===== config.mk =====
export PLATFORM = asap7
export DESIGN_NAME = neopixel_ctrl_arbiter_flat
export DESIGN_NICKNAME = d
export VERILOG_FILES = /design/src/rtl/neopixel_pkg.sv /design/src/rtl/neopixel_ctrl_arbiter_if.sv /design/src/rtl/neopixel_ctrl_arbiter.sv /design/src/flat_wrapper.sv
export SDC_FILE = /design/constraint.sdc
export NUM_CORES = 1
export LEC_CHECK = 0
export BUFFER_PORTS_ARGS = -buffer_cell BUFx2_ASAP7_75t_R
export CAP_MARGIN = 20
export CORE_ASPECT_RATIO = 0.6
export CORE_MARGIN = 2.5
export CORE_UTILIZATION = 33
export CORNER = BC
export DETAILED_ROUTE_END_ITERATION = 7
export PLACE_DENSITY_LB_ADDON = 0.08
export SKIP_CTS_REPAIR_TIMING = 1
export SYNTH_ARGS = -nofsm -noshare
export SYNTH_HDL_FRONTEND = slang
export SYNTH_SLANG_ARGS = --single-unit

===== constraint.sdc =====
# times in ps, capacitances in fF
create_clock -name axi_clock -period 250 [get_ports axi_clock]
set_clock_uncertainty 5 [all_clocks]
set_input_delay 12.5 -clock axi_clock [delete_from_list [all_inputs] [get_ports axi_clock]]
set_output_delay 12.5 -clock axi_clock [all_outputs]
set_load 3 [all_outputs]

===== src/rtl/neopixel_pkg.sv =====
// Shared definitions for the two-port NeoPixel controller arbiter:
// FSM state encoding, port count, bus widths and counter widths.
package neopixel_pkg;

  localparam int NP_PORTS   = 2;
  localparam int NP_ADDR_W  = 32;
  localparam int NP_DATA_W  = 32;
  localparam int NP_BEAT_W  = 8;
  localparam int NP_STALL_W = 16;

  typedef enum logic [1:0] {
    ST_IDLE  = 2'd0,
    ST_GRANT = 2'd1,
    ST_DONE  = 2'd2,
    ST_ABORT = 2'd3
  } np_state_e;

endpackage


===== src/rtl/neopixel_ctrl_arbiter_if.sv =====
// Bundle of requester-side and pixel-controller-side signals of the arbiter.
// Port i of the packed request buses lives at [32i+31:32i].
interface neopixel_ctrl_arbiter_if;
  import neopixel_pkg::*;

  logic [NP_PORTS-1:0]           req_valid;
  logic [NP_PORTS-1:0]           req_write_en;
  logic [NP_PORTS*NP_ADDR_W-1:0] req_address;
  logic [NP_PORTS*NP_DATA_W-1:0] req_write_data;
  logic [NP_PORTS-1:0]           req_grant;
  logic [NP_PORTS-1:0]           req_ready;
  logic                          ctrl_write_en;
  logic [NP_ADDR_W-1:0]          ctrl_address;
  logic [NP_DATA_W-1:0]          ctrl_write_data;
  logic                          ctrl_ready;
  logic                          frame_done;
  logic                          timeout_err;

  // Arbiter side
  modport slave (
    input  req_valid, req_write_en, req_address, req_write_data, ctrl_ready,
    output req_grant, req_ready, ctrl_write_en, ctrl_address, ctrl_write_data,
           frame_done, timeout_err
  );

  // Requesters plus pixel controller side
  modport master (
    output req_valid, req_write_en, req_address, req_write_data, ctrl_ready,
    input  req_grant, req_ready, ctrl_write_en, ctrl_address, ctrl_write_data,
           frame_done, timeout_err
  );

endinterface


===== src/rtl/neopixel_ctrl_arbiter.sv =====
// Two-port round-robin arbiter in front of a NeoPixel controller.
// A granted port owns the controller for a whole frame of C_PIXELS beats;
// the grant is only released by frame completion or by a stall timeout.
module neopixel_ctrl_arbiter
  import neopixel_pkg::*;
#(
  parameter int C_PIXELS  = 12,
  parameter int C_TIMEOUT = 1024
) (
  input  logic                  axi_clock,
  input  logic                  axi_resetn,
  neopixel_ctrl_arbiter_if.slave bus
);

  localparam logic [NP_BEAT_W-1:0]  LP_PIXELS  = NP_BEAT_W'(C_PIXELS);
  localparam logic [NP_STALL_W-1:0] LP_TIMEOUT = NP_STALL_W'(C_TIMEOUT);

  np_state_e               r_state;
  np_state_e               w_state_nxt;
  logic [NP_PORTS-1:0]     r_grant;
  logic [NP_PORTS-1:0]     w_grant_nxt;
  logic                    r_last;          // index of the port granted last
  logic                    w_last_nxt;
  logic [NP_BEAT_W-1:0]    r_beat_cnt;
  logic [NP_BEAT_W-1:0]    w_beat_nxt;
  logic [NP_STALL_W-1:0]   r_stall_cnt;
  logic [NP_STALL_W-1:0]   w_stall_nxt;
  logic                    r_frame_done;
  logic                    w_frame_done_nxt;
  logic                    r_timeout_err;
  logic                    w_timeout_err_nxt;
  logic                    r_ctrl_we;
  logic [NP_ADDR_W-1:0]    r_ctrl_addr;
  logic [NP_DATA_W-1:0]    r_ctrl_data;

  logic [NP_PORTS-1:0]     w_ready;
  logic [NP_PORTS-1:0]     w_accept_vec;
  logic                    w_accept;
  logic [NP_ADDR_W-1:0]    w_beat_addr;
  logic [NP_DATA_W-1:0]    w_beat_data;

  // Ready follows the grant only while the controller can take a beat in GRANT
  always_comb begin
    w_ready = {NP_PORTS{1'b0}};
    if ((r_state == ST_GRANT) && bus.ctrl_ready) begin
      w_ready = r_grant;
    end else begin
      w_ready = {NP_PORTS{1'b0}};
    end
    w_accept_vec = bus.req_write_en & w_ready;
    w_accept     = |w_accept_vec;
  end

  // Select address/data of the granted port
  always_comb begin
    w_beat_addr = bus.req_address[NP_ADDR_W-1:0];
    w_beat_data = bus.req_write_data[NP_DATA_W-1:0];
    if (r_grant[1]) begin
      w_beat_addr = bus.req_address[2*NP_ADDR_W-1:NP_ADDR_W];
      w_beat_data = bus.req_write_data[2*NP_DATA_W-1:NP_DATA_W];
    end else begin
      w_beat_addr = bus.req_address[NP_ADDR_W-1:0];
      w_beat_data = bus.req_write_data[NP_DATA_W-1:0];
    end
  end

  // Next-state, grant, counters and pulse outputs
  always_comb begin
    w_state_nxt       = r_state;
    w_grant_nxt       = r_grant;
    w_last_nxt        = r_last;
    w_beat_nxt        = r_beat_cnt;
    w_stall_nxt       = r_stall_cnt;
    w_frame_done_nxt  = 1'b0;
    w_timeout_err_nxt = 1'b0;
    case (r_state)
      ST_IDLE: begin
        w_grant_nxt = {NP_PORTS{1'b0}};
        w_beat_nxt  = {NP_BEAT_W{1'b0}};
        w_stall_nxt = {NP_STALL_W{1'b0}};
        if (bus.req_valid == 2'b11) begin
          // Contention: the port not served last wins
          w_state_nxt = ST_GRANT;
          if (r_last) begin
            w_grant_nxt = 2'b01;
            w_last_nxt  = 1'b0;
          end else begin
            w_grant_nxt = 2'b10;
            w_last_nxt  = 1'b1;
          end
        end else if (bus.req_valid != 2'b00) begin
          w_state_nxt = ST_GRANT;
          w_grant_nxt = bus.req_valid;
          w_last_nxt  = bus.req_valid[1];
        end else begin
          w_state_nxt = ST_IDLE;
        end
      end
      ST_GRANT: begin
        if (w_accept) begin
          w_stall_nxt = {NP_STALL_W{1'b0}};
          if ((r_beat_cnt + 8'd1) == LP_PIXELS) begin
            w_state_nxt      = ST_DONE;
            w_grant_nxt      = {NP_PORTS{1'b0}};
            w_beat_nxt       = {NP_BEAT_W{1'b0}};
            w_frame_done_nxt = 1'b1;
          end else begin
            w_beat_nxt = r_beat_cnt + 8'd1;
          end
        end else if (bus.ctrl_ready) begin
          // Controller is willing but the owner sends nothing: a stall cycle
          if ((r_stall_cnt + 16'd1) == LP_TIMEOUT) begin
            w_state_nxt       = ST_ABORT;
            w_grant_nxt       = {NP_PORTS{1'b0}};
            w_beat_nxt        = {NP_BEAT_W{1'b0}};
            w_stall_nxt       = {NP_STALL_W{1'b0}};
            w_timeout_err_nxt = 1'b1;
          end else begin
            w_stall_nxt = r_stall_cnt + 16'd1;
          end
        end else begin
          // Back-pressure from the controller is not the owner's fault
          w_stall_nxt = r_stall_cnt;
        end
      end
      ST_DONE, ST_ABORT: begin
        w_state_nxt = ST_IDLE;
        w_grant_nxt = {NP_PORTS{1'b0}};
        w_beat_nxt  = {NP_BEAT_W{1'b0}};
        w_stall_nxt = {NP_STALL_W{1'b0}};
      end
      default: begin
        w_state_nxt = ST_IDLE;
        w_grant_nxt = {NP_PORTS{1'b0}};
        w_beat_nxt  = {NP_BEAT_W{1'b0}};
        w_stall_nxt = {NP_STALL_W{1'b0}};
      end
    endcase
  end

  // FSM state, grant ownership and counters
  always_ff @(posedge axi_clock or negedge axi_resetn) begin
    if (!axi_resetn) begin
      r_state       <= ST_IDLE;
      r_grant       <= {NP_PORTS{1'b0}};
      r_last        <= 1'b1;
      r_beat_cnt    <= {NP_BEAT_W{1'b0}};
      r_stall_cnt   <= {NP_STALL_W{1'b0}};
      r_frame_done  <= 1'b0;
      r_timeout_err <= 1'b0;
    end else begin
      r_state       <= w_state_nxt;
      r_grant       <= w_grant_nxt;
      r_last        <= w_last_nxt;
      r_beat_cnt    <= w_beat_nxt;
      r_stall_cnt   <= w_stall_nxt;
      r_frame_done  <= w_frame_done_nxt;
      r_timeout_err <= w_timeout_err_nxt;
    end
  end

  // Registered beat forwarding to the controller; address/data hold when idle
  always_ff @(posedge axi_clock or negedge axi_resetn) begin
    if (!axi_resetn) begin
      r_ctrl_we   <= 1'b0;
      r_ctrl_addr <= {NP_ADDR_W{1'b0}};
      r_ctrl_data <= {NP_DATA_W{1'b0}};
    end else begin
      r_ctrl_we <= w_accept;
      if (w_accept) begin
        r_ctrl_addr <= w_beat_addr;
        r_ctrl_data <= w_beat_data;
      end
    end
  end

  assign bus.req_grant       = r_grant;
  assign bus.req_ready       = w_ready;
  assign bus.ctrl_write_en   = r_ctrl_we;
  assign bus.ctrl_address    = r_ctrl_addr;
  assign bus.ctrl_write_data = r_ctrl_data;
  assign bus.frame_done      = r_frame_done;
  assign bus.timeout_err     = r_timeout_err;

endmodule


===== src/flat_wrapper.sv =====
// flat-port wrapper written by rule: the top's interface ports become plain ports
module neopixel_ctrl_arbiter_flat import neopixel_pkg::*;
#(
  parameter int C_PIXELS  = 12,
  parameter int C_TIMEOUT = 1024
)
  (axi_clock, axi_resetn, bus_req_valid, bus_req_write_en, bus_req_address, bus_req_write_data, bus_ctrl_ready, bus_req_grant, bus_req_ready, bus_ctrl_write_en, bus_ctrl_address, bus_ctrl_write_data, bus_frame_done, bus_timeout_err);
  neopixel_ctrl_arbiter_if bus_i ();
  input  logic axi_clock;
  input  logic axi_resetn;
  input wire logic [$bits(bus_i.req_valid)-1:0] bus_req_valid;
  input wire logic [$bits(bus_i.req_write_en)-1:0] bus_req_write_en;
  input wire logic [$bits(bus_i.req_address)-1:0] bus_req_address;
  input wire logic [$bits(bus_i.req_write_data)-1:0] bus_req_write_data;
  input wire logic [$bits(bus_i.ctrl_ready)-1:0] bus_ctrl_ready;
  output wire logic [$bits(bus_i.req_grant)-1:0] bus_req_grant;
  output wire logic [$bits(bus_i.req_ready)-1:0] bus_req_ready;
  output wire logic [$bits(bus_i.ctrl_write_en)-1:0] bus_ctrl_write_en;
  output wire logic [$bits(bus_i.ctrl_address)-1:0] bus_ctrl_address;
  output wire logic [$bits(bus_i.ctrl_write_data)-1:0] bus_ctrl_write_data;
  output wire logic [$bits(bus_i.frame_done)-1:0] bus_frame_done;
  output wire logic [$bits(bus_i.timeout_err)-1:0] bus_timeout_err;
  assign bus_i.req_valid = bus_req_valid;
  assign bus_i.req_write_en = bus_req_write_en;
  assign bus_i.req_address = bus_req_address;
  assign bus_i.req_write_data = bus_req_write_data;
  assign bus_i.ctrl_ready = bus_ctrl_ready;
  assign bus_req_grant = bus_i.req_grant;
  assign bus_req_ready = bus_i.req_ready;
  assign bus_ctrl_write_en = bus_i.ctrl_write_en;
  assign bus_ctrl_address = bus_i.ctrl_address;
  assign bus_ctrl_write_data = bus_i.ctrl_write_data;
  assign bus_frame_done = bus_i.frame_done;
  assign bus_timeout_err = bus_i.timeout_err;
  neopixel_ctrl_arbiter #(.C_PIXELS(C_PIXELS), .C_TIMEOUT(C_TIMEOUT)) u_core (.axi_clock(axi_clock), .axi_resetn(axi_resetn), .bus(bus_i));
endmodule

# == Word-level counts from Yosys, hierarchy flattened ==
# Index checks and enable logic that the tools add are counted.
# totals
ff_bits,96
elab_cells,69
# op_classes
n_addsub,2
eq_ne,9
mux,37
n_bitwise,1
reduce_logical,10
# ops
operator,n
32-bit 2-to-1 mux,2
16-bit 2-to-1 mux,3
8-bit 2-to-1 mux,4
16-bit one-hot mux with 2 select lines,1
2-bit 2-to-1 mux,13
"16-bit by 1-bit adder with 16-bit output, second input constant",1
"16-bit by 11-bit == test with 1-bit output, second input constant",1
8-bit one-hot mux with 2 select lines,1
2-bit one-hot mux with 3 select lines,2
1-bit 2-to-1 mux,11
"8-bit by 1-bit adder with 8-bit output, second input constant",1
"8-bit by 4-bit == test with 1-bit output, second input constant",1
"2-bit == test, second input constant",3
"3-bit by 2-bit inequality test with 1-bit output, second input constant",2
2-bit AND reduction,2
2-bit nonzero test,2
2-bit OR reduction,2
"3-bit inequality test, second input constant",1
3-bit AND reduction,1
3-bit OR reduction,1
2-bit bitwise AND,1
"2-bit by 1-bit == test with 1-bit output, second input constant",1
2-bit zero test,1
1-bit logical AND,1

# == Logic depth before layout (Yosys ltp) ==
# Gate-level depths: netlist of run 1.
# depth
word_depth,7
ltp_mapped,7
depth_no_buf,6

# == Least setup slack after synthesis of run 1 ==
# No wires, ideal clock.
# synth_timing
kind,register -> register
from,reg u_core.r_stall_cnt[0]
to,reg u_core.r_stall_cnt[8]
setup_time_ps,14.7
arrival_ps,218.7
path_slack_ps,11.7
stages_incl_launch_ff,8
n_path_buf,2
path_cell_list,DFFASRHQNx1 > OR4x1 > BUFx6f > OR4x1 > AO22x2 > AOI21x1 > BUFx6f > AND3x4
# synth_via
elab_chain_cells,6
# synth_rtl
element,line,rtl
from (decl),neopixel_ctrl_arbiter.sv:26,logic [NP_STALL_W-1:0] r_stall_cnt;
from (signal assigned),neopixel_ctrl_arbiter.sv:148,r_stall_cnt <= {NP_STALL_W{1'b0}};
from (signal assigned),neopixel_ctrl_arbiter.sv:156,r_stall_cnt <= w_stall_nxt;
16-bit by 1-bit adder with 16-bit output (*),"neopixel_ctrl_arbiter.sv:112, neopixel_ctrl_arbiter.sv:119",
16-bit by 11-bit == test with 1-bit output,neopixel_ctrl_arbiter.sv:112,if ((r_stall_cnt + 16'd1) == LP_TIMEOUT) begin
16-bit 2-to-1 mux (*),neopixel_ctrl_arbiter.sv:112,
16-bit 2-to-1 mux (*),neopixel_ctrl_arbiter.sv:110,end else if (bus.ctrl_ready) begin
16-bit 2-to-1 mux (*),neopixel_ctrl_arbiter.sv:100,if (w_accept) begin
16-bit one-hot mux with 2 select lines (*),neopixel_ctrl_arbiter.sv:76,case (r_state)
# Every way passes the cells marked *; elsewhere a longest branch is shown, timed or not. The select of a mux whose other input is x is not followed.
# A chain may end at the register's enable or synchronous reset.

# == Worst setup path in the final report of run 1 ==
# layout_timing
from,reg u_core.r_stall_cnt[1]
to,reg u_core.r_beat_cnt[2]
# layout_via
elab_chain_cells,4
# layout_rtl
element,line,rtl
16-bit by 1-bit adder with 16-bit output,neopixel_ctrl_arbiter.sv:112,
16-bit by 11-bit == test with 1-bit output,neopixel_ctrl_arbiter.sv:112,
3-bit by 2-bit inequality test with 1-bit output (no source line),--,
2-bit AND reduction (no source line),--,
to (signal assigned),neopixel_ctrl_arbiter.sv:147,r_beat_cnt <= {NP_BEAT_W{1'b0}};
to (signal assigned),neopixel_ctrl_arbiter.sv:155,r_beat_cnt <= w_beat_nxt;
to (decl),neopixel_ctrl_arbiter.sv:24,logic [NP_BEAT_W-1:0] r_beat_cnt;
# Every way passes these cells.

==> results of run 1 <==
-- power by group through the flow --
stage               Clock (mW)  Sequential (mW)  Combinational, mW
floorplan                    0            0.963              0.870
global placement             0            0.977               1.21
detailed placement           0            0.980               1.22
CTS                      0.356            0.964               1.22
global route             0.371            0.975               1.39
finish                   0.347            0.962               1.32
-- synth_stat cells --
cell type	n	area (µm²)
AND2x2	8	0.6998
XNOR2x2	3	0.4811
AOI22x1	3	0.4374
BUFx6f	3	0.4374
OA211x2	66	7.698
AO22x2	1	0.1458
OA21x2	7	0.7144
AO221x2	2	0.3208
OR3x1	8	0.6998
AOI211x1	1	0.1750
AO221x1	1	0.1458
NOR2x1	3	0.2624
AND4x1	3	0.3062
NOR3x1	2	0.3208
INVx1	145	6.342
XOR2x2	3	0.4811
AND3x4	1	0.2041
OR5x1	1	0.1166
OAI21x1	11	1.283
AO21x2	1	0.1021
AND3x1	12	1.050
AND4x2	1	0.1166
AOI21x1	65	7.582
AND5x1	2	0.2333
TIEHIx1	1	0.04374
AO21x1	11	0.9623
OR2x2	6	0.5249
DFFASRHQNx1	96	36.39
BUFx2	31	2.260
OR4x1	7	0.7144
OAI22x1	2	0.2916
NAND2x1	74	6.474
AO32x1	3	0.3499
OR3x2	1	0.1021
AND2x4	3	0.4374
AO22x1	1	0.1312
-- logic make-up after synthesis --
family          Yosys count
compound gates          175
xor+xnor                  6
buf+inv                 179
flops                    96
other cells               1
simple gates            132
-- worst max-delay path, cell delays in order (launching register included) --
cell and delay (ps):
DFFASRHQNx1 52, OR4x1 38, OR4x1 37, AO22x2 30, AOI21x1 9, BUFx3 25, AO32x1 26
-- area by class of cell --
type,instances,area (µm²)
clock buffer,12,1.400
clock inverter,4,0.3208
fill,1259,115.8
inverter,145,6.371
multi-input combinational,313,33.62
sequential,96,36.39
tap,86,2.508
tie,96,4.199
timing repair buffer,414,30.73
-- layout by cell type, fill, tap and decap left out, drive strengths merged, types with 6 or more instances in the layout --
cell,netlist,routed
OA21,7,7
OAI21,11,11
OR3,9,9
DFFASRHQN,96,96
NAND2,74,74
BUF,34,426
OR4,7,7
AO21,12,12
AND3,13,13
OA211,66,66
AOI21,65,65
INV,145,149
AND2,11,11
TIEHI,1,96
OR2,6,6
-- routing by layer --
| layer | wire length [µm] | global-route usage (%) | vias up |
|---|---|---|---|
| M3 | 1070 | 10.80 | 445 |
| M6 | 0 | 0 | 0 |
| M5 | 159 | 2.725 | 0 |
| M1 | - | - | 2782 |
| M4 | 321 | 4.447 | 131 |
| M7 | 0 | 0 | - |
| M2 | 874 | 13.35 | 3872 |
-- through the flow --
stage	std cells	worst slack [ps]	hold WS (ps)
finish	1166	5.872	-18.37
global route	1166	0.3591	-20.99
CTS	970	7.333	-40.59
detailed placement	954	12.81	16.24
global placement	954	14.76	16.28
floorplan	684	11.65	-18.29
-- worst max-delay path by stage --
stage                                     start                              to  slack (ps)  cells after the start
after detailed placement  u_core.r_stall_cnt[1]            u_core.r_beat_cnt[1]          13                      6
final                     u_core.r_stall_cnt[1]            u_core.r_beat_cnt[2]           6                      6
after floorplan           u_core.r_stall_cnt[0]           u_core.r_stall_cnt[8]          12                      7
after CTS                 u_core.r_stall_cnt[1]            u_core.r_beat_cnt[2]           7                      6
after global placement    u_core.r_stall_cnt[1]            u_core.r_beat_cnt[1]          15                      6
after global routing          u_core.r_state[0]  u_core.bus.ctrl_write_data[14]         0.4                      8
-- state kept, by name, indices dropped and copies added (netlist names) --
register and flops:
u_core.bus.ctrl_write_data 32, u_core.r_last 1, u_core.bus.req_grant 2, u_core.r_state 2, u_core.bus.timeout_err 1, u_core.r_beat_cnt 8, u_core.bus.ctrl_write_en 1, u_core.bus.ctrl_address 32
u_core.r_stall_cnt 16, u_core.bus.frame_done 1
==> out/metrics.yaml, run 1 <==
run_status:
  status: "finished with violations"
  violations: "negative hold slack"
drt:
  dr.pass1.iters: 4
  wl_um: 2425
  wl_per_cell_um: 2.080
  drtAntennaViolNets: 0
  drtIter0Drc: 120
  num_vias: 7230
  vias_per_cell: 6.201
  drc_errors: 0
setup_path:
  cp.required_ps: 281
  worst_setup_path_end_kind: "register"
  worst-setup-path-type: "register to register"
  r2r_start: "u_core.r_stall_cnt[1]"
  path_max_fanout: 19
  startpoint_type: "register"
  arrival_ps: 275
  r2r.worst_path.cells: 6
  rrSetupSlack_ps: 6
  rr_endpoint: "u_core.r_beat_cnt[2]"
clock_tree:
  cts_buffers: 9
  worstSkewPairLatency_ps: 51
  path_clk_slew_ps: 22
  cts_buffer_depth: 2
  tritoncts: "built"
  cts.sinks: 96
  cts_root_buf: "BUFx4"
  htreeDepth: 3
logic_synthesis:
  yosysSeqAreaShare_pct: 46.04
  avgSynthCellArea_um2: 0.1342
  syn_area_um2: 79.04
  yosys_warnings: 1
  synth-simple-area-share_pct: 15.51
  synth_cells: 589
  synth-compound-area-share_pct: 25.73
  synth-seq-cells: 96
  synth_xor_area_share_pct: 1.217
  synthAdderAreaFrac_pct: 0
  yosys.cell_types.count: 36
  synth_comb_area_leader: "compound AO/OA/AOI/OAI gates"
die:
  fp.dieW_um: 24.98
  pin_count: 206
  start_util_pct: 34.17
  fp.dieH_um: 16.99
  fp.coreArea_um2: 231.3
  rows: 43
  dieArea_um2: 424.3
timing:
  finalHoldViolCount: 46
  period_share_pct: 97.65
  fmax_mhz: 4096
  relSlewSlack_pct: 54.39
  setup_tns_ps: 0
  min_period_ps: 244.1
  hold_ws_ps: -18.37
  worst_pin_slew_ps: 146.0
  setup_viol: 0
  grt_setup_unrepaired: "false"
  finalMaxSlewViolations: 0
hold_path:
  hp-class: "input port to register"
  hold_depth: 4
  hold_start: "bus_req_write_data[56]"
  worst_hold_path.endpoint: "u_core.bus.ctrl_write_data[24]"
placement:
  place_area_um2: 99.52
  gp_congestion: 0.5665
  numPortBuffers: 205
  hpwl_um: 1777
power_and_ir_drop:
  pwr-share-clk_pct: 13.2
  sw_frac_of_total_pct: 41.92
  power_mw: 2.626
  switchingPower_mw: 1.101
  seq_power_share_pct: 36.6
  pwr_density_cell_nw_per_um2: 22730
  cellLeakagePower_nw: 64.33
  ir_worst_vdd_mv: 9.691
  internal_power_mw: 1.525
  combPwrFrac_pct: 50.2
flow_run:
  cap_violations: 0
global_routing:
  grt_first_pass_wirelength_um: 3365
  grt_max_degree: 73
  grt_pass1_vias: 5950
  grt_overflow: 0
  grt_usage_pct: 6.314
layout:
  nets: 1210
  final_area_um2: 115.5
  syn_to_final_growth_pct: 46.19
  drive_gt1_share_pct: 49.54
  finish.utilization_pct: 49.95
  num_antenna_cells: 0
(Power assumes the default switching activity.)
==> run 2: changes to the inputs <==
Settings changed: CORE_MARGIN 2.5 to default.
==> out/metrics.yaml, run 2 (synthesis results as in run 1) <==
timing:
  grt_setup_unrepaired: "false"
  worst_pin_slew_ps: 185.7  # +39.76 ps
  setup_viol: 4  # +4
  finalMaxSlewViolations: 0  # unchanged
  fmax_mhz: 3894  # -4.9%
  min_period_ps: 256.8  # +12.66 ps
  period_share_pct: 102.7  # +5.1 points
  hold_ws_ps: -17.07  # +1.299 ps
  layout_setup_ws_ps: -6.787  # -12.66 ps
  relSlewSlack_pct: 41.96  # -12 points
  finalHoldViolCount: 59  # +28%
die:
  pin_count: 206  # unchanged
  fp.dieW_um: 21.98  # -12%
  rows: 44  # +2.3%
  start_util_pct: 33.39  # -0.78 points
  dieArea_um2: 307.4  # -28%
  fp.dieH_um: 13.99  # -18%
  fp.coreArea_um2: 236.7  # +2.3%
clock_tree:
  tritoncts: "built"
  cts_root_buf: "BUFx4"
  worstSkewPairLatency_ps: 50  # about the same
  cts_buffers: 9  # unchanged
  cts_buffer_depth: 2  # unchanged
  htreeDepth: 3  # unchanged
  cts.sinks: 96  # unchanged
  path_clk_slew_ps: 21  # -2 ps
global_routing:
  grt_overflow: 0  # unchanged
  grt_first_pass_wirelength_um: 3037  # -9.7%
  grt_usage_pct: 7.731  # +1.4 points
  grt_max_degree: 74  # +1.4%
  grt_pass1_vias: 5974  # +0.40%
drt:
  wl_per_cell_um: 1.733  # -17%
  dr.pass1.iters: 4  # unchanged
  drc_errors: 0  # unchanged
  wl_m3_um: 872  # -19%
  wl_um: 2026  # -16%
  drtAntennaViolNets: 0  # unchanged
  drtIter0Drc: 95  # -21%
  num_vias: 7068  # -2.2%
  m2Wirelength_um: 837  # -4.2%
  vias_per_cell: 6.046  # -2.5%
  wl_m4_um: 215  # -33%
power_and_ir_drop:
  cellLeakagePower_nw: 65.44  # +1.7%
  ir_worst_vdd_mv: 5.217  # -46%
  pwr_density_cell_nw_per_um2: 22590  # -0.59%
placement:
  gp_congestion: 0.5546  # -2.1%
  numPlacedInstances: 956  # +0.21%
  hpwl_um: 1467  # -17%
  numPortBuffers: 205  # unchanged
  place_area_um2: 99.64  # +0.12%
setup_path:
  arrival_ps: 289  # +15 ps
  path_max_fanout: 46  # +27
  startpoint_type: "register"
  cp.required_ps: 283  # +2 ps
  r2r.worst_path.cells: 9  # +3
  worst-setup-path-type: "register to register"
  rrSetupSlack_ps: -7  # -13 ps
  worst_setup_path_end_kind: "register"
layout:
  mostFrequentLayoutCell: "BUFx2"
  num_antenna_cells: 0  # unchanged
  final_cell_mix: "BUFx2, INVx1, DFFASRHQNx1, TIEHIx1, NAND2x1"
  final_area_um2: 115.7  # +0.15%
  fill_cells: 1282  # +1.8%
  instances_no_fill: 1169  # +0.26%
  nets: 1212  # +0.17%
  syn_to_final_growth_pct: 46.41
  drive_gt1_share_pct: 49.58  # about the same
hold_path:
  hold_depth: 4  # unchanged
  hp-class: "input port to register"
run_status:
  violations: "negative hold slack, negative setup slack"
  status: "finished with violations"
flow_run:
  cap_violations: 0  # unchanged
run 2: cell count changes in the layout (fill, tap and decap cells not counted), sizes merged:
| cell | previous run | this run |
|---|---|---|
| INV | 149 | 147 |
| BUF | 426 | 429 |
run 2: through the flow:
| stage | hold slack (ps) | utilization, % | setup TNS [ps] | setup slack, ps | total power, mW |
|---|---|---|---|---|---|
| 4_1_cts | -27.91 | 42.78 | 0 | 6.589 | 2.523 |
| 5_1_grt | -18.63 | 48.89 | 0 | 0.4978 | 2.721 |
| 2_1_floorplan | -18.29 | - | 0 | 11.65 | 1.833 |
| 6_report | -17.07 | 48.89 | -26.25 | -6.787 | 2.614 |
| 3_5_place_dp | 29.40 | 42.09 | 0 | 10.77 | 2.193 |
| 3_3_place_gp | 28.68 | 42.09 | 0 | 14.49 | 2.184 |
run 2: worst paths after layout:
check                                        startpoint                            end
max in group asynchronous                    axi_resetn    u_core.bus.ctrl_address[18]
worst max register to register        u_core.r_state[0]  u_core.bus.ctrl_write_data[1]
worst max-delay path                  u_core.r_state[0]  u_core.bus.ctrl_write_data[1]
min in group asynchronous                    axi_resetn                  u_core.r_last
worst min-delay path                 bus_req_address[9]     u_core.bus.ctrl_address[9]
worst min register to register  u_core.bus.req_grant[0]        u_core.bus.req_grant[0]
run 2: area by class of cell:
type / count / area (µm²) / area share, %
clock buffers: 13 / 1.473 / 1.273
inverters: 145 / 6.371 / 5.506
clock inverters: 2 / 0.1604 / 0.1386
repair buffers: 416 / 30.94 / 26.74
multi-input cells: 313 / 33.62 / 29.05
tie cells: 96 / 4.199 / 3.629
flip-flops and latches: 96 / 36.39 / 31.45
well taps: 88 / 2.566 / 2.217
run 2: critical path, stage by stage (launching register included):
cell and delay (ps):
DFFASRHQNx1 47, INVx1 14, AND3x1 29, NAND2x2 17
INVx1 12, BUFx6f 19, OA211x2 42, BUFx2 15
AOI21x1 8, BUFx2 18
run 2: where the power goes:
part	internal (mW)	leakage (nW)	switching [mW]	total, mW
clock	0.146	1.27	0.188	0.334
sequential	0.804	11.3	0.158	0.961
combinational	0.582	52.9	0.736	1.32
run 2: per-layer routing:
metal	share of wire (%)	global-route usage, %
M2	41	18.64
M3	43	12.80
M4	11	3.816
M5	4.9	3.120
M6	0	0
M7	0	0
==> run 3: changes to the inputs <==
Clock period 250 ps to 260 ps, I/O delays scaled along.
==> out/metrics.yaml, run 3 (synthesis results as in run 1) <==
run_status:
  status: "finished with violations"
  violations: "negative hold slack"
power_and_ir_drop:
  ir_worst_vdd_mv: 5.935  # +14%
  pwr_density_cell_nw_per_um2: 21920  # -3.0%
  internal_power_mw: 1.491  # -2.7%
  pwr-share-clk_pct: 13.7  # +0.9 points
  seq_power_share_pct: 36.6  # -0.2 points
  cellLeakagePower_nw: 65.63  # +0.29%
  switchingPower_mw: 1.047  # -3.3%
  combPwrFrac_pct: 49.6  # -0.8 points
  sw_frac_of_total_pct: 41.25  # -0.14 points
  power_mw: 2.537  # -2.9%
setup_path:
  worst_setup_path_end_kind: "register"
  path_max_fanout: 34  # -26%
  r2r.worst_path.cells: 9  # unchanged
  arrival_ps: 283  # -6 ps
  r2r_start: "u_core.r_state[0]"
  worst-setup-path-type: "register to register"
  rr_endpoint: "u_core.bus.ctrl_address[2]"
  rrSetupSlack_ps: 8  # +15 ps
  cp.required_ps: 292  # +9 ps
  startpoint_type: "register"
global_routing:
  grt_overflow: 0  # unchanged
  grt_usage_pct: 7.764  # +0.033 points
  grt_pass1_vias: 6024  # +0.84%
  grt_first_pass_wirelength_um: 3041  # +0.13%
  grt_max_degree: 46  # -38%
drt:
  wl_per_cell_um: 1.757  # +1.4%
  drtAntennaViolNets: 0  # unchanged
  wl_m4_um: 234  # +8.8%
  dr.pass1.iters: 4  # unchanged
  vias_per_cell: 6.097  # +0.85%
  drc_errors: 0  # unchanged
  wl_m3_um: 900  # +3.2%
  wl_um: 2057  # +1.5%
  drtIter0Drc: 156  # +64%
  num_vias: 7140  # +1.0%
  m2Wirelength_um: 833  # -0.48%
timing:
  finalHoldViolCount: 54  # -8.5%
  setup_tns_ps: 0  # +26.25 ps
  min_period_ps: 251.5  # -5.252 ps
  layout_setup_ws_ps: 8.465  # +15.25 ps
  relSlewSlack_pct: 62.08  # +20 points
  hold_ws_ps: -17.01  # +0.05410 ps
  worst_pin_slew_ps: 121.3  # -64.38 ps
  setup_viol: 0  # -4
  finalMaxSlewViolations: 0  # unchanged
  fmax_mhz: 3976  # +2.1%
  period_share_pct: 96.74  # -6.0 points
  grt_setup_unrepaired: "false"
hold_path:
  hold_start: "bus_req_address[53]"
  hp-class: "input port to register"
  worst_hold_path.endpoint: "u_core.bus.ctrl_address[21]"
  hold_depth: 4  # unchanged
clock_tree:
  path_clk_slew_ps: 21  # about the same
  cts_buffer_depth: 2  # unchanged
  cts.sinks: 96  # unchanged
  htreeDepth: 3  # unchanged
  cts_buffers: 9  # unchanged
  worstSkewPairLatency_ps: 51  # about the same
  tritoncts: "built"
  cts_root_buf: "BUFx4"
die:
  rows: 44  # unchanged
  fp.dieW_um: 21.98  # unchanged
  pin_count: 206  # unchanged
  fp.dieH_um: 13.99  # unchanged
  fp.coreArea_um2: 236.7  # unchanged
  start_util_pct: 33.39  # unchanged
  dieArea_um2: 307.4  # unchanged
flow_run:
  cap_violations: 0  # unchanged
placement:
  gp_congestion: 0.5451  # -1.7%
  numPortBuffers: 205  # unchanged
  hpwl_um: 1534  # +4.6%
  pre_cts_ws_ps: 12.47  # +1.698 ps
layout:
  syn_to_final_growth_pct: 46.47  # about the same
  finish.utilization_pct: 48.90  # about the same
  drive_gt1_share_pct: 49.77  # +0.19 points
  final_cell_mix: "BUFx2, INVx1, DFFASRHQNx1, TIEHIx1, NAND2x1"
  fill_cells: 1276  # -0.47%
  num_antenna_cells: 0  # unchanged
  mostFrequentLayoutCell: "BUFx2"
  nets: 1213  # +0.083%
-- run 3: worst max-delay path by stage --
stage / endpoint / cells past startpoint / slack [ps] / startpoint
floorplan: u_core.r_stall_cnt[8] / 7 / 22 / u_core.r_stall_cnt[0]
global placement: u_core.r_stall_cnt[3] / 7 / 15 / u_core.r_stall_cnt[0]
detailed placement: u_core.r_stall_cnt[3] / 7 / 12 / u_core.r_stall_cnt[0]
CTS: u_core.r_stall_cnt[3] / 7 / 9 / u_core.r_stall_cnt[0]
global route: u_core.bus.ctrl_address[2] / 9 / 1 / u_core.r_state[0]
finish: u_core.bus.ctrl_address[2] / 9 / 8 / u_core.r_state[0]
-- run 3: area by class of cell --
class / instances / area (µm²) / share of cell area (%)
Timing Repair Buffer: 417 / 30.75 / 26.56
Clock buffer: 12 / 1.560 / 1.348
Tap cell: 88 / 2.566 / 2.217
Sequential cell: 96 / 36.39 / 31.44
Clock inverter: 4 / 0.2916 / 0.2519
Multi-Input combinational cell: 313 / 33.64 / 29.06
Tie cell: 96 / 4.199 / 3.627
Inverter: 145 / 6.371 / 5.504
-- run 3: power by group through the flow --
stage	clock network, mW	registers, mW	logic [mW]
floorplan	0	0.926	0.836
global placement	0	0.944	1.15
detailed placement	0	0.946	1.16
CTS	0.359	0.931	1.16
global route	0.374	0.942	1.33
finish	0.348	0.929	1.26
-- run 3: through the flow --
step	area [µm²]	cells	hold WS, ps
4_1_cts	101.5	975	-54.53
3_3_place_gp	99.61	959	7.250
2_1_floorplan	83.19	684	-17.79
3_5_place_dp	99.61	959	6.320
5_1_grt	115.8	1171	-18.53
6_report	115.8	1171	-17.01
-- run 3: per-layer routing --
metal,GRT usage [%],share of wire (%)
M2,18.38,40
M3,13.06,44
M4,4.412,11
M5,2.636,4.3
M6,0,0.049
M7,0,0
-- run 3: worst max-delay path, cell delays in order, from the launching register on --
cell	delay, ps
DFFASRHQNx1	48
INVx1	16
AND3x1	30
NAND2x2	17
INVx1	10
BUFx3	31
OA211x2	38
BUFx2	15
AOI21x1	8
BUFx2	16
